<file path="src/rtl/bnn_pkg.sv">
// Shared types and sizing helpers for the time-multiplexed binary neural network engine.
// Chain layout: hidden fields first, then output fields; each field is weights then threshold (LSB first).
package bnn_pkg;

    typedef enum logic [1:0] {
        IDLE = 2'd0,
        L1   = 2'd1,
        L2   = 2'd2,
        DONE = 2'd3
    } state_t;

    // Offset of the weight and threshold sub-fields within a single neuron field.
    localparam int W_OFS = 0;

    function automatic int clog2(input int v);
        int r;
        r = 0;
        while ((1 << r) < v) r = r + 1;
        return r;
    endfunction

    function automatic int chain_len(input int n_in, input int n_hid, input int n_out, input int tw);
        return n_hid * (n_in + tw) + n_out * (n_hid + tw);
    endfunction

    function automatic int thr_ofs(input int n_fan_in);
        return W_OFS + n_fan_in;
    endfunction

    function automatic int hid_base(input int n_in, input int tw, input int h);
        return h * (n_in + tw);
    endfunction

    function automatic int out_base(input int n_in, input int n_hid, input int tw, input int o);
        return n_hid * (n_in + tw) + o * (n_hid + tw);
    endfunction

endpackage

</file>
<file path="src/rtl/bnn_seq_engine_if.sv">
// Control/data bundle between the pins and the BNN engine: config chain, input chunks, start/result handshake.
// The pin side is the master; the engine is the slave.
interface bnn_seq_engine_if #(
    parameter int N_OUT = 8,
    parameter int XW    = 4,
    parameter int XBW   = 1
);
    logic             cfg_en;
    logic             cfg_bit;
    logic             cfg_out;
    logic             x_valid;
    logic [XBW-1:0]   x_bank;
    logic [XW-1:0]    x_data;
    logic             start;
    logic             busy;
    logic             out_valid;
    logic [N_OUT-1:0] y;

    modport master (
        output cfg_en, cfg_bit, x_valid, x_bank, x_data, start,
        input  cfg_out, busy, out_valid, y
    );

    modport slave (
        input  cfg_en, cfg_bit, x_valid, x_bank, x_data, start,
        output cfg_out, busy, out_valid, y
    );

endinterface

</file>
<file path="src/rtl/bnn_xnor_popcount.sv">
// One binary neuron, purely combinational: fire = popcount(~(act ^ wgt)) >= thr.
// No latency, no flow control; the count is one bit wider than thr so the compare never wraps.
module bnn_xnor_popcount #(
    parameter int WIDTH = 8,
    parameter int TW    = 4
) (
    input  logic [WIDTH-1:0] act,
    input  logic [WIDTH-1:0] wgt,
    input  logic [TW-1:0]    thr,
    output logic             fire
);

    logic [WIDTH-1:0] agree;
    logic [TW:0]      cnt;

    always_comb begin
        agree = ~(act ^ wgt);
        cnt   = '0;
        for (int i = 0; i < WIDTH; i++) begin
            cnt = cnt + {{TW{1'b0}}, agree[i]};
        end
        fire = (cnt >= {1'b0, thr});
    end

endmodule

</file>
<file path="src/rtl/bnn_seq_engine.sv">
// Two-layer BNN evaluating one neuron per cycle; result strobes N_HID+N_OUT+1 cycles after start.
// No backpressure: start is ignored unless IDLE, and cfg_en aborts any computation in flight.
module bnn_seq_engine
    import bnn_pkg::*;
#(
    parameter int N_IN  = 8,
    parameter int N_HID = 8,
    parameter int N_OUT = 8,
    parameter int XW    = 4,
    parameter int TW    = 4
) (
    input  logic              clk,
    input  logic              rst_n,
    bnn_seq_engine_if.slave   bus
);

    localparam int L     = chain_len(N_IN, N_HID, N_OUT, TW);
    localparam int NB    = N_IN / XW;
    localparam int HS    = N_IN + TW;
    localparam int OS    = N_HID + TW;
    localparam int NMAX  = (N_HID > N_OUT) ? N_HID : N_OUT;
    localparam int IW    = (clog2(NMAX) < 1) ? 1 : clog2(NMAX);
    localparam int HIW   = (clog2(N_HID) < 1) ? 1 : clog2(N_HID);
    localparam int OIW   = (clog2(N_OUT) < 1) ? 1 : clog2(N_OUT);
    localparam logic [IW-1:0] HLAST = IW'(N_HID - 1);
    localparam logic [IW-1:0] OLAST = IW'(N_OUT - 1);

    logic [L-1:0]     chain;
    logic [N_IN-1:0]  x;
    logic [N_HID-1:0] hidden;
    logic [N_OUT-1:0] shadow;
    logic [N_OUT-1:0] shadow_fin;
    logic [N_OUT-1:0] y_q;
    state_t           state;
    logic [IW-1:0]    idx;
    logic             busy_q;
    logic             out_valid_q;

    // Field views of the config chain, one entry per neuron.
    logic [N_IN-1:0]  w_h [N_HID];
    logic [TW-1:0]    t_h [N_HID];
    logic [N_HID-1:0] w_o [N_OUT];
    logic [TW-1:0]    t_o [N_OUT];

    for (genvar g = 0; g < N_HID; g++) begin : g_hid
        assign w_h[g] = chain[hid_base(N_IN, TW, g) + W_OFS +: N_IN];
        assign t_h[g] = chain[hid_base(N_IN, TW, g) + thr_ofs(N_IN) +: TW];
    end

    for (genvar g = 0; g < N_OUT; g++) begin : g_out
        assign w_o[g] = chain[N_HID * HS + g * OS + W_OFS +: N_HID];
        assign t_o[g] = chain[N_HID * HS + g * OS + thr_ofs(N_HID) +: TW];
    end

    logic [HIW-1:0] hsel;
    logic [OIW-1:0] osel;
    logic           h_bit;
    logic           o_bit;

    assign hsel = idx[HIW-1:0];
    assign osel = idx[OIW-1:0];

    bnn_xnor_popcount #(.WIDTH(N_IN), .TW(TW)) u_l1 (
        .act  (x),
        .wgt  (w_h[hsel]),
        .thr  (t_h[hsel]),
        .fire (h_bit)
    );

    bnn_xnor_popcount #(.WIDTH(N_HID), .TW(TW)) u_l2 (
        .act  (hidden),
        .wgt  (w_o[osel]),
        .thr  (t_o[osel]),
        .fire (o_bit)
    );

    // The last output bit is folded in so y can load in the same edge that leaves L2.
    always_comb begin
        shadow_fin       = shadow;
        shadow_fin[osel] = o_bit;
    end

    always_ff @(posedge clk) begin
        if (!rst_n) begin
            chain       <= '0;
            x           <= '0;
            hidden      <= '0;
            shadow      <= '0;
            y_q         <= '0;
            state       <= IDLE;
            idx         <= '0;
            busy_q      <= 1'b0;
            out_valid_q <= 1'b0;
        end else begin
            out_valid_q <= 1'b0;
            if (bus.cfg_en) begin
                chain  <= {chain[L-2:0], bus.cfg_bit};
                x      <= '0;
                state  <= IDLE;
                idx    <= '0;
                busy_q <= 1'b0;
            end else begin
                if (bus.x_valid && !busy_q && (int'(bus.x_bank) < NB)) begin
                    x[int'(bus.x_bank) * XW +: XW] <= bus.x_data;
                end
                case (state)
                    IDLE: begin
                        if (bus.start) begin
                            state  <= L1;
                            idx    <= '0;
                            busy_q <= 1'b1;
                        end
                    end
                    L1: begin
                        hidden[hsel] <= h_bit;
                        if (idx == HLAST) begin
                            state <= L2;
                            idx   <= '0;
                        end else begin
                            idx <= idx + 1'b1;
                        end
                    end
                    L2: begin
                        shadow <= shadow_fin;
                        if (idx == OLAST) begin
                            state       <= DONE;
                            idx         <= '0;
                            y_q         <= shadow_fin;
                            out_valid_q <= 1'b1;
                            busy_q      <= 1'b0;
                        end else begin
                            idx <= idx + 1'b1;
                        end
                    end
                    DONE:    state <= IDLE;
                    default: state <= IDLE;
                endcase
            end
        end
    end

    assign bus.cfg_out   = chain[L-1];
    assign bus.busy      = busy_q;
    assign bus.out_valid = out_valid_q;
    assign bus.y         = y_q;

endmodule

</file>
<file path="src/flat_wrapper.sv">
// flat-port wrapper written by rule: the top's interface ports become plain ports
module bnn_seq_engine_flat import bnn_pkg::*;
#(
    parameter int N_IN  = 8,
    parameter int N_HID = 8,
    parameter int N_OUT = 8,
    parameter int XW    = 4,
    parameter int TW    = 4
)
  (clk, rst_n, bus_cfg_en, bus_cfg_bit, bus_x_valid, bus_x_bank, bus_x_data, bus_start, bus_cfg_out, bus_busy, bus_out_valid, bus_y);
  bnn_seq_engine_if #(.N_OUT(N_OUT), .XW(XW), .XBW(((clog2((N_IN / XW)) < 1) ? 1 : clog2((N_IN / XW))))) bus_i ();
  input  logic clk;
  input  logic rst_n;
  input wire logic [$bits(bus_i.cfg_en)-1:0] bus_cfg_en;
  input wire logic [$bits(bus_i.cfg_bit)-1:0] bus_cfg_bit;
  input wire logic [$bits(bus_i.x_valid)-1:0] bus_x_valid;
  input wire logic [$bits(bus_i.x_bank)-1:0] bus_x_bank;
  input wire logic [$bits(bus_i.x_data)-1:0] bus_x_data;
  input wire logic [$bits(bus_i.start)-1:0] bus_start;
  output wire logic [$bits(bus_i.cfg_out)-1:0] bus_cfg_out;
  output wire logic [$bits(bus_i.busy)-1:0] bus_busy;
  output wire logic [$bits(bus_i.out_valid)-1:0] bus_out_valid;
  output wire logic [$bits(bus_i.y)-1:0] bus_y;
  assign bus_i.cfg_en = bus_cfg_en;
  assign bus_i.cfg_bit = bus_cfg_bit;
  assign bus_i.x_valid = bus_x_valid;
  assign bus_i.x_bank = bus_x_bank;
  assign bus_i.x_data = bus_x_data;
  assign bus_i.start = bus_start;
  assign bus_cfg_out = bus_i.cfg_out;
  assign bus_busy = bus_i.busy;
  assign bus_out_valid = bus_i.out_valid;
  assign bus_y = bus_i.y;
  bnn_seq_engine #(.N_IN(N_IN), .N_HID(N_HID), .N_OUT(N_OUT), .XW(XW), .TW(TW)) u_core (.clk(clk), .rst_n(rst_n), .bus(bus_i));
endmodule
</file>
<file path="config.mk">
export PLATFORM = asap7
export DESIGN_NAME = bnn_seq_engine_flat
export DESIGN_NICKNAME = d
export VERILOG_FILES = /design/src/rtl/bnn_pkg.sv /design/src/rtl/bnn_seq_engine_if.sv /design/src/rtl/bnn_xnor_popcount.sv /design/src/rtl/bnn_seq_engine.sv /design/src/flat_wrapper.sv
export SDC_FILE = /design/constraint.sdc
export NUM_CORES = 1
export LEC_CHECK = 0
export BUFFER_PORTS_ARGS = -buffer_cell BUFx2_ASAP7_75t_R
export CAP_MARGIN = 20
export CORE_MARGIN = 1
export CORE_UTILIZATION = 24
export CORNER = BC
export DETAILED_ROUTE_END_ITERATION = 10
export GPL_TIMING_DRIVEN = 1
export PLACE_DENSITY = 0.39
export SKIP_CTS_REPAIR_TIMING = 1
export SYNTH_ARGS = -nofsm -noshare
export SYNTH_HDL_FRONTEND = slang
export SYNTH_SLANG_ARGS = --single-unit
</file>
<file path="constraint.sdc">
# times in ps, capacitances in fF
create_clock -name clk -period 1275 [get_ports clk]
set_input_delay 191.25 -clock clk [delete_from_list [all_inputs] [get_ports clk]]
set_output_delay 191.25 -clock clk [all_outputs]
set_load 0.5 [all_outputs]
</file>
==> flow_summary.toml, run 1 <==
[clocking]
cts_tree = "done"
cts.clk_slew.worst_paths_ps = 13
skew_pair_late_insertion_delay_ps = 66
cts.path.max_buffers = 3
ctsRootBufferMaster = "BUFx8"
ctsHtreeMaxLevel = 1
cts_bufs_inserted = 15
clkSinkCount = 230

[worst_setup_path]
crit_chain = "BUFx6f > OA211x2 > OR3x1 > OA21x2 > XNOR2x2 > FAx1 > FAx1 > FAx1 > INVx1 > FAx1 > AND3x1 > INVx1 > NOR3x1 > OR3x1 > NAND2x1 > AOI211x1 > OR2x6 > OA211x2"
critPathMostFrequentCell = "FAx1"
worst_r2r_startpoint = "u_core.hsel[1]"
critical_path_peak_fanout = 107
setup.worst_path.end_class = "flip-flop"
cp.buffers_inverters = 3
rrSetupSlack_ps = 559
worst-endpoint-arrival_ps = 775
startpoint_type = "flip-flop"
worstPathRequired_ps = 1334
max_stage_delay_ps = 89
crit_path_max_delay_family = "adder cells"
worst_r2r_endpoint = "u_core.shadow[1]"
r2r.worst_path.cells = 18
worst_path_cell_with_the_longest_stage_delay = "OA211x2"
timing.setup.critical_path_class = "flip-flop to flip-flop"

[yosys]
synth_fp_nets = 1377
postSynth.topFlopCell = "DFFHQNx1"
synth_top_cells_by_area = "DFFHQNx1 39%, OA211x2 20%, NAND2x1 15%"
yosys_reg_bits = 230
distinct_cells_synth = 43
synth.yosys.seq_area_share = 0.393
share_of_synthesized_flip_flops_with_an_asynchronous_set_or_reset = 0
yosysTopAreaCellShare = 0.393
syn_area_um2 = 171
yosys_warnings = 1
post_synth_inst_count = 1358
yosys.area.top_type = "DFFHQNx1"
postSynthAreaPerCell_um2 = 0.126

[sta]
report.final.setup_viol = 0
totalNegativeSetupSlack_ps = 0
max_slew_margin = 0.0391
maxClockFrequency_ghz = 1.40
worst-slew-pin-transition_ps = 307
timing.final.crit_share = 0.561
clock-skew-final_ps = 7.11
timing_hold_violations_final = 0
timing.final.max_slew_violations = 0
timing.final.crit_period_ps = 716
post-route-worst-setup-slack_ps = 559
hold-worst-slack_ps = 36.2
rsz0062_at_grt = "no"

[grt]
grt_start_max_net_pins = 114
first_pass_grt_wire_length_um = 5780
track_usage = 0.0547
grt_pass1_vias = 9997
grt_overflow = 0

[die]
standard_cell_rows = 98
ios = 22
initial_utilization = 0.243
core_um2 = 704
die_extent_in_x_um = 28.7
design.die.area_um2 = 823
dieHeight_um = 28.7

[hold_path]
worstHoldPathCells = 1
timing.hold.worst.start = "u_core.bus.y[3]"
min_path_type = "flip-flop to flip-flop"
min_to = "u_core.bus.y[3]"

[power_and_ir_drop]
share_seq_of_total_power = 0.469
proportion_of_power_drawn_by_combinational_gates = 0.179
power.share.switching = 0.279
p_int_mw = 0.465
power_frac_clock = 0.352
cellLeakagePower_nw = 114
p_switching_mw = 0.180
ir_worst_vdd_uv = 1590
power-per-cell-area_nw_per_um2 = 3600

[layout]
finish.net_count = 1312
layout-area-overhead-vs-synth_pct = 4.61
finalCoreUtilization = 0.254
antenna_cells = 0
fraction_of_final_layout_cells_sized_beyond_drive_strength_1 = 0.329

[detailed_routing]
viasPerCell = 7.23
first_pass_iteration_count_of_the_detailed_router = 4
final_routed_wirelength_um = 3840
dr_total_vias = 11176
post_drt_wl_per_cell_um = 2.49
ant_nets = 0
drc = 0
initialDrtViolationCount = 306

[placed_design]
dp_hpwl_um = 2350
place_congestion = 0.551
dpl_worst_slack_ps = 621
port_buffers = 21

[run_status]
outcome = "completed"

[flow_run]
max_cap_viol_count = 0
==> power by group through the flow <==
| stage | registers (mW) | logic (mW) | clock network, mW |
|---|---|---|---|
| floorplan | 0.309 | 0.106 | 0 |
| global placement | 0.311 | 0.115 | 0 |
| detailed placement | 0.311 | 0.115 | 0 |
| CTS | 0.303 | 0.116 | 0.232 |
| global route | 0.303 | 0.122 | 0.240 |
| finish | 0.302 | 0.115 | 0.227 |
==> synthesized netlist by cell type (6+ instances only) <==
master and n:
NAND2x1 293, OA211x2 293, DFFHQNx1 230, INVx1 176, BUFx2 105, AO21x1 48
OR3x1 42, OA21x2 26, NOR2x1 25, AND2x2 17, XNOR2x2 15, FAx1 8
AND4x1 7, AOI221x1 6, OR4x1 6
==> stage by stage <==
stage,std cells,power (mW),instance area (um2)
2_1_floorplan,1358,0.414,171
3_3_place_gp,1519,0.426,172
3_5_place_dp,1520,0.426,172
4_1_cts,1544,0.650,178
5_1_grt,1546,0.665,179
6_report,1546,0.644,179
==> worst max-delay path by stage <==
stage | to | startpoint | cells past startpoint | slack (ps)
after floorplan | u_core.hidden[6] | u_core.hsel[1] | 24 | 674
after global placement | u_core.hidden[6] | u_core.hsel[1] | 18 | 624
after detailed placement | u_core.hidden[6] | u_core.hsel[1] | 18 | 621
after CTS | u_core.hidden[6] | u_core.hsel[1] | 18 | 623
after global routing | u_core.shadow[4] | u_core.hsel[1] | 18 | 549
final | u_core.shadow[1] | u_core.hsel[1] | 18 | 559
==> cell type report <==
class                   count  area, um2
well taps                 246       7.17
repair buffers             32       3.48
flip-flops and latches    230       67.1
multi-input cells         835       87.1
clock buffers              20       5.42
inverters                 179       7.90
clock inverters             4      0.569
fillers                  3147        526
==> worst register-to-register path: stages (launching register included) <==
cell and delay, ps:
DFFHQNx3 76, BUFx6f 55, OA211x2 181, OR3x1 23, OA21x2 14, XNOR2x2 22
FAx1 45, FAx1 59, FAx1 23, INVx1 13, FAx1 51, AND3x1 22
INVx1 8, NOR3x1 14, OR3x1 28, NAND2x1 13, AOI211x1 16, OR2x6 25
OA211x2 24
==> per-layer routing <==
metal | wire length (um) | track usage | up-vias
M7 | 0 | 0 | -
M2 | 1900 | 0.147 | 6425
M3 | 1740 | 0.102 | 268
M5 | 47 | 0.00838 | 0
M1 | - | - | 4456
M6 | 0 | 0 | 0
M4 | 151 | 0.00873 | 27
==> state kept, by name, indices dropped and copies added (netlist names) <==
name,cells
u_core.shadow,7
u_core.hsel,3
u_core.state,2
u_core.bus.busy,1
u_core.bus.out_valid,1
u_core.bus.y,8
u_core.chain,192
u_core.x,8
u_core.hidden,8
==> cell families (layout without fill, tap and decap cells) <==
family / Yosys count / in the layout / synth area share
AO/OA/AOI/OAI: 397 / 397 / 0.267
XOR/XNOR: 17 / 17 / 0.0160
adder cells (fa/ha/maj): 9 / 9 / 0.0103
buffers and inverters: 293 / 235 / 0.0979
flip-flops: 230 / 230 / 0.393
AND/OR/NAND/NOR: 412 / 412 / 0.216
==> layout by cell type, fill, tap and decap left out, types with 7 or more instances in the layout <==
cell type  count
AND2x2        17
AND4x1         7
AO21x1        48
BUFx16f       15
BUFx2         21
DFFHQNx1     228
FAx1           8
INVx1        175
NAND2x1      293
NOR2x1        25
OA211x2      293
OA21x2        26
OR3x1         42
XNOR2x2       15
No activity file was read; power rests on OpenSTA's default activity.
==> run 2, diff against run 1 <==
- PLACE_DENSITY: 0.39 -> 0.4
- clock period: 1275 -> 655 ps (I/O delays scaled with it)
==> flow_summary.toml, run 2 (synthesis gave the netlist of run 1 again) <==
[run_status]
outcome = "completed"

[clocking]
ctsRootBufferMaster = "BUFx8"
cts.clk_slew.worst_paths_ps = 14
cts_tree = "done"
ctsHtreeMaxLevel = 1
cts.path.max_buffers = 3
clkSinkCount = 230
skew_pair_late_insertion_delay_ps = 67
cts_bufs_inserted = 15

[grt]
grt_util_m3 = 0.105
grtUsagem2 = 0.145
grt_pass1_vias = 10130
grt_peak_use_layer = "M2"
grt_start_max_net_pins = 117
track_usage = 0.0546
first_pass_grt_wire_length_um = 5790
grt_overflow = 0
groute.layer.m4.usage = 0.00822

[layout]
finish.cell_count_without_fillers = 1556
finalCoreUtilization = 0.254
finish.net_count = 1321
post-route-cell-area_um2 = 179
layout-area-overhead-vs-synth_pct = 4.87
regMostFlops = "u_core.chain"
layout.cells.most_common_list = "293 x NAND2x1, 293 x OA211x2, 228 x DFFHQNx1, 175 x INVx1, 48 x AO21x1"
multi_input_gate_area_um2 = 87.1
flip_flop_count_of_the_largest_register_all_copies_and_words_added = 192
register_area_um2 = 67.1
fraction_of_final_layout_cells_sized_beyond_drive_strength_1 = 0.334
n_fill_cell = 3147
antenna_cells = 0

[worst_setup_path]
setup.worst_path.end_class = "flip-flop"
worst_r2r_startpoint = "u_core.hsel[1]"
worst-endpoint-arrival_ps = 659
startpoint_type = "flip-flop"
rrSetupSlack_ps = 56
worstPathRequired_ps = 715
critical_path_peak_fanout = 43
r2r.worst_path.cells = 18
worst_setup_path_endpoint = "u_core.shadow[5]"
timing.setup.critical_path_class = "flip-flop to flip-flop"
worst_r2r_endpoint = "u_core.shadow[5]"
setup.worst_path.start = "u_core.hsel[1]"

[power_and_ir_drop]
power-per-cell-area_nw_per_um2 = 6940
cellLeakagePower_nw = 115
ir_worst_vdd_uv = 3300

[detailed_routing]
first_pass_iteration_count_of_the_detailed_router = 4
initialDrtViolationCount = 339
route.m3.wl_um = 1760
m4RoutedLength_um = 150
ant_nets = 0
post_drt_wl_per_cell_um = 2.47
viasPerCell = 7.24
final_routed_wirelength_um = 3850
dr_total_vias = 11260
drc = 0
drt-m2-wl_um = 1890

[placed_design]
port_buffers = 21
placed_area_um2 = 173
dp.cells = 1527
place_congestion = 0.540
dp_hpwl_um = 2450

[sta]
timing_hold_violations_final = 0
max_slew_margin = 0.339
timing.final.crit_period_ps = 599
rsz0062_at_grt = "no"
clock-skew-final_ps = 9.01
totalNegativeSetupSlack_ps = 0
report.final.setup_viol = 0
timing.final.crit_share = 0.915
worst-slew-pin-transition_ps = 212
timing.final.max_slew_violations = 0
maxClockFrequency_ghz = 1.67

[die]
core_um2 = 704
ios = 22
standard_cell_rows = 98
dieHeight_um = 28.7
initial_utilization = 0.243
design.die.area_um2 = 823
die_extent_in_x_um = 28.7

[hold_path]
min_path_type = "flip-flop to flip-flop"

[flow_run]
max_cap_viol_count = 0
[run 2: critical path, stage by stage, from the launching register on]
cell      delay [ps]
DFFHQNx3          79
BUFx3             47
OA211x2           48
OR3x1             21
OA21x2            14
XNOR2x2           22
FAx1              45
FAx1              60
FAx1              23
INVx1             13
FAx1              53
AND3x1            22
INVx1              8
NOR3x1            15
OR3x1             28
NAND2x1           13
AOI211x1          16
OR2x6             25
OA211x2           23
[run 2: stage by stage]
| stage | hold WS [ps] | worst slack [ps] | power [mW] |
|---|---|---|---|
| 2_1_floorplan | 35.1 | 53.6 | 0.807 |
| 3_3_place_gp | 36.6 | 33.1 | 0.829 |
| 3_5_place_dp | 36.5 | 25.2 | 0.830 |
| 4_1_cts | 36.7 | 31.0 | 1.25 |
| 5_1_grt | 38.2 | 28.1 | 1.28 |
| 6_report | 36.6 | 55.7 | 1.24 |
[run 2: final cells by class]
cell class	count	share of cell area
clock inverters	2	0.00236
repair buffers	41	0.0229
multi-input cells	835	0.486
flip-flops and latches	230	0.375
well taps	246	0.0400
inverters	179	0.0441
clock buffers	23	0.0302
[run 2: how the worst min path moves through the flow]
stage                                from  slack [ps]         endpoint  cells past startpoint
after floorplan           u_core.bus.y[1]          35  u_core.bus.y[1]                      1
after global placement    u_core.bus.y[3]          37  u_core.bus.y[3]                      1
after detailed placement  u_core.bus.y[1]          36  u_core.bus.y[1]                      1
after CTS                 u_core.bus.y[1]          37  u_core.bus.y[1]                      1
after global routing      u_core.bus.y[1]          38  u_core.bus.y[1]                      1
final                     u_core.bus.y[1]          37  u_core.bus.y[1]                      1
[run 2: report_power, final]
part	leakage, nW	internal (mW)	switching (mW)	total [mW]
Combinational	72.1	0.110	0.119	0.229
Clock	5.38	0.227	0.198	0.426
Sequential	37.4	0.562	0.0265	0.589
[run 2: layer usage]
layer / vias up / share of wire
M1: 4475 / -
M2: 6488 / 0.49
M3: 269 / 0.46
M4: 28 / 0.039
M5: 0 / 0.013
M6: 0 / 0
M7: - / 0
==> run 3, diff against run 2 <==
- ABC_AREA: default -> 1
- CORE_UTILIZATION: 24 -> 58
- CTS_BUF_LIST: default -> BUFx8_ASAP7_75t_R
- PLACE_DENSITY: 0.4 -> 0.79
==> flow_summary.toml, run 3 <==
[yosys]
yosys_reg_bits = 230
synth_fa_ha_area_frac = 0.00944
post_synth_and_or_nand_nor_area_fraction = 0.0705
commonest_cells_in_the_netlist = "467 x OA21x2, 249 x INVx1, 230 x DFFHQNx1"
synth_top_cells_by_area = "DFFHQNx1 39%, OA21x2 28%, INVx1 6.3%"
synth_comb_area_leader = "compound AO/OA/AOI/OAI gates"
synth.yosys.seq_area_share = 0.388
yosysTopAreaCellShare = 0.388
yosys.area_share.xor_xnor = 0.0159
share_of_synthesized_flip_flops_with_an_asynchronous_set_or_reset = 0
yosys.area.top_type = "DFFHQNx1"
postSynthAreaPerCell_um2 = 0.124
syn_area_um2 = 173
post_synth_inst_count = 1395
most_frequent_cell_after_synthesis = "OA21x2"
postSynth.topFlopCell = "DFFHQNx1"
distinct_cells_synth = 38
yosys_warnings = 1
synth_fp_nets = 1414
synth_compound_gate_area_share = 0.405

[detailed_routing]
post_drt_wl_per_cell_um = 2.25
drc = 0
first_pass_iteration_count_of_the_detailed_router = 4
final_routed_wirelength_um = 3370
route.m3.wl_um = 1710
top_layer = "M6"
drt-m2-wl_um = 1330
m4RoutedLength_um = 265
dr_total_vias = 11788
initialDrtViolationCount = 318
viasPerCell = 7.85
ant_nets = 0

[worst_setup_path]
crit_chain = "BUFx6f > NOR2x2 > BUFx3 > AO221x1 > INVx1 > AO32x1 > XOR2x2 > FAx1 > FAx1 > FAx1 > INVx1 > FAx1 > INVx1 > XOR2x2 > XOR2x1 > NAND2x2 > NOR2x2 > NOR2x2 > AOI21x1"
timing.setup.critical_path_class = "flip-flop to flip-flop"
worst-endpoint-arrival_ps = 673
startpoint_type = "flip-flop"
worst_path_cell_with_the_longest_stage_delay = "FAx1"
critPathMostFrequentCell = "FAx1"
setup.worst_path.end_class = "flip-flop"
worstPathRequired_ps = 707
max_stage_delay_ps = 65
critical_path_peak_fanout = 52

[clocking]
clkSinkCount = 230
cts_tree = "done"
cts.clk_slew.worst_paths_ps = 12
cts.path.max_buffers = 3
ctsHtreeMaxLevel = 1
skew_pair_late_insertion_delay_ps = 64
cts_bufs_inserted = 27
ctsRootBufferMaster = "BUFx8"

[die]
core_um2 = 293
dieHeight_um = 19.3
standard_cell_rows = 63
die_extent_in_x_um = 19.3
initial_utilization = 0.590
design.die.area_um2 = 371
ios = 22

[layout]
layout-area-overhead-vs-synth_pct = 3.09
regMostFlops = "u_core.chain"
layout.cells.most_common_list = "467 x OA21x2, 260 x INVx1, 230 x DFFHQNx1, 59 x AO21x1, 52 x AOI21x1"
fraction_of_final_layout_cells_sized_beyond_drive_strength_1 = 0.436
flip_flop_count_of_the_largest_register_all_copies_and_words_added = 192
antenna_cells = 0
finalCoreUtilization = 0.608
layout_commonest_cell = "OA21x2"
finish.net_count = 1376

[grt]
grt_pass1_vias = 10310
first_pass_grt_wire_length_um = 5310
track_usage = 0.110
grt_overflow = 0
grt_start_max_net_pins = 160

[flow_run]
max_cap_viol_count = 0

[power_and_ir_drop]
power-per-cell-area_nw_per_um2 = 7320
cellLeakagePower_nw = 114
ir_worst_vdd_uv = 3180

[sta]
rsz0062_at_grt = "no"
timing.final.max_slew_violations = 107
worst-slew-pin-transition_ps = 500
max_slew_margin = -0.562
maxClockFrequency_ghz = 1.61
totalNegativeSetupSlack_ps = 0
timing.final.crit_period_ps = 621
timing_hold_violations_final = 0
clock-skew-final_ps = 5.02
hold-worst-slack_ps = 45.5
report.final.setup_viol = 0
post-route-worst-setup-slack_ps = 34.0
timing.final.crit_share = 0.948

[run_status]
outcome = "finished, violations left"
violations_in_the_final_reports = "max-slew violations"

[placed_design]
port_buffers = 21
place_congestion = 0.558
dp_hpwl_um = 2190
dpl_worst_slack_ps = 56.3

[hold_path]
min_path_type = "flip-flop to flip-flop"
## run 3: metrics by stage
stage	cells	power, mW	instance area, um2
final	1502	1.30	178
after global routing	1502	1.33	178
after CTS	1502	1.30	178
after detailed placement	1454	0.880	172
after global placement	1454	0.876	172
after floorplan	1395	0.856	173
## run 3: critical path: cells and delay by family, from the launching register on
| family | cells | cell delay (ps) |
|---|---|---|
| adders and majority gates | 4 | 192 |
| buffers and inverters | 5 | 111 |
| xor gates and xnor gates | 3 | 82 |
| and+or+nand+nor | 4 | 82 |
| AOI/OAI and AO/OA | 3 | 56 |
| DFF | 1 | 50 |
## run 3: power by group
group	leakage [nW]	internal, mW	switching, mW
Combinational	70.7	0.131	0.164
Clock	5.60	0.245	0.192
Sequential	37.3	0.562	0.0115
Total	114	0.937	0.367
## run 3: routing by layer
metal | vias to the layer above | track usage
M7 | - | 0
M2 | 6579 | 0.270
M1 | 4522 | -
M6 | 0 | 0
M4 | 61 | 0.0171
M3 | 624 | 0.229
M5 | 2 | 0.0145
## run 3: cells by family after synthesis
| logic type | Yosys count |
|---|---|
| compound gates | 662 |
| buf+inv | 356 |
| flops | 230 |
| simple gates | 122 |
| xor+xnor | 17 |
| fa+ha+maj | 8 |
## run 3: layout make-up
cell class                 instances  area [um2]
clock buffer                      35        6.12
multi-input combinational        809        86.5
inverter                         254        11.3
fill                            1477         115
sequential                       230        67.1
tap                              126        3.67
timing repair buffer              35        2.96
clock inverter                    13       0.627
## run 3: worst paths after layout
path	from	end	slack, ps	cells past startpoint
setup / recovery	u_core.hsel[0]	u_core.hidden[6]	34	19
hold / removal	u_core.chain[183]	u_core.chain[184]	45	2
setup reg to reg	u_core.hsel[0]	u_core.hidden[6]	34	19
hold reg to reg	u_core.chain[183]	u_core.chain[184]	45	2
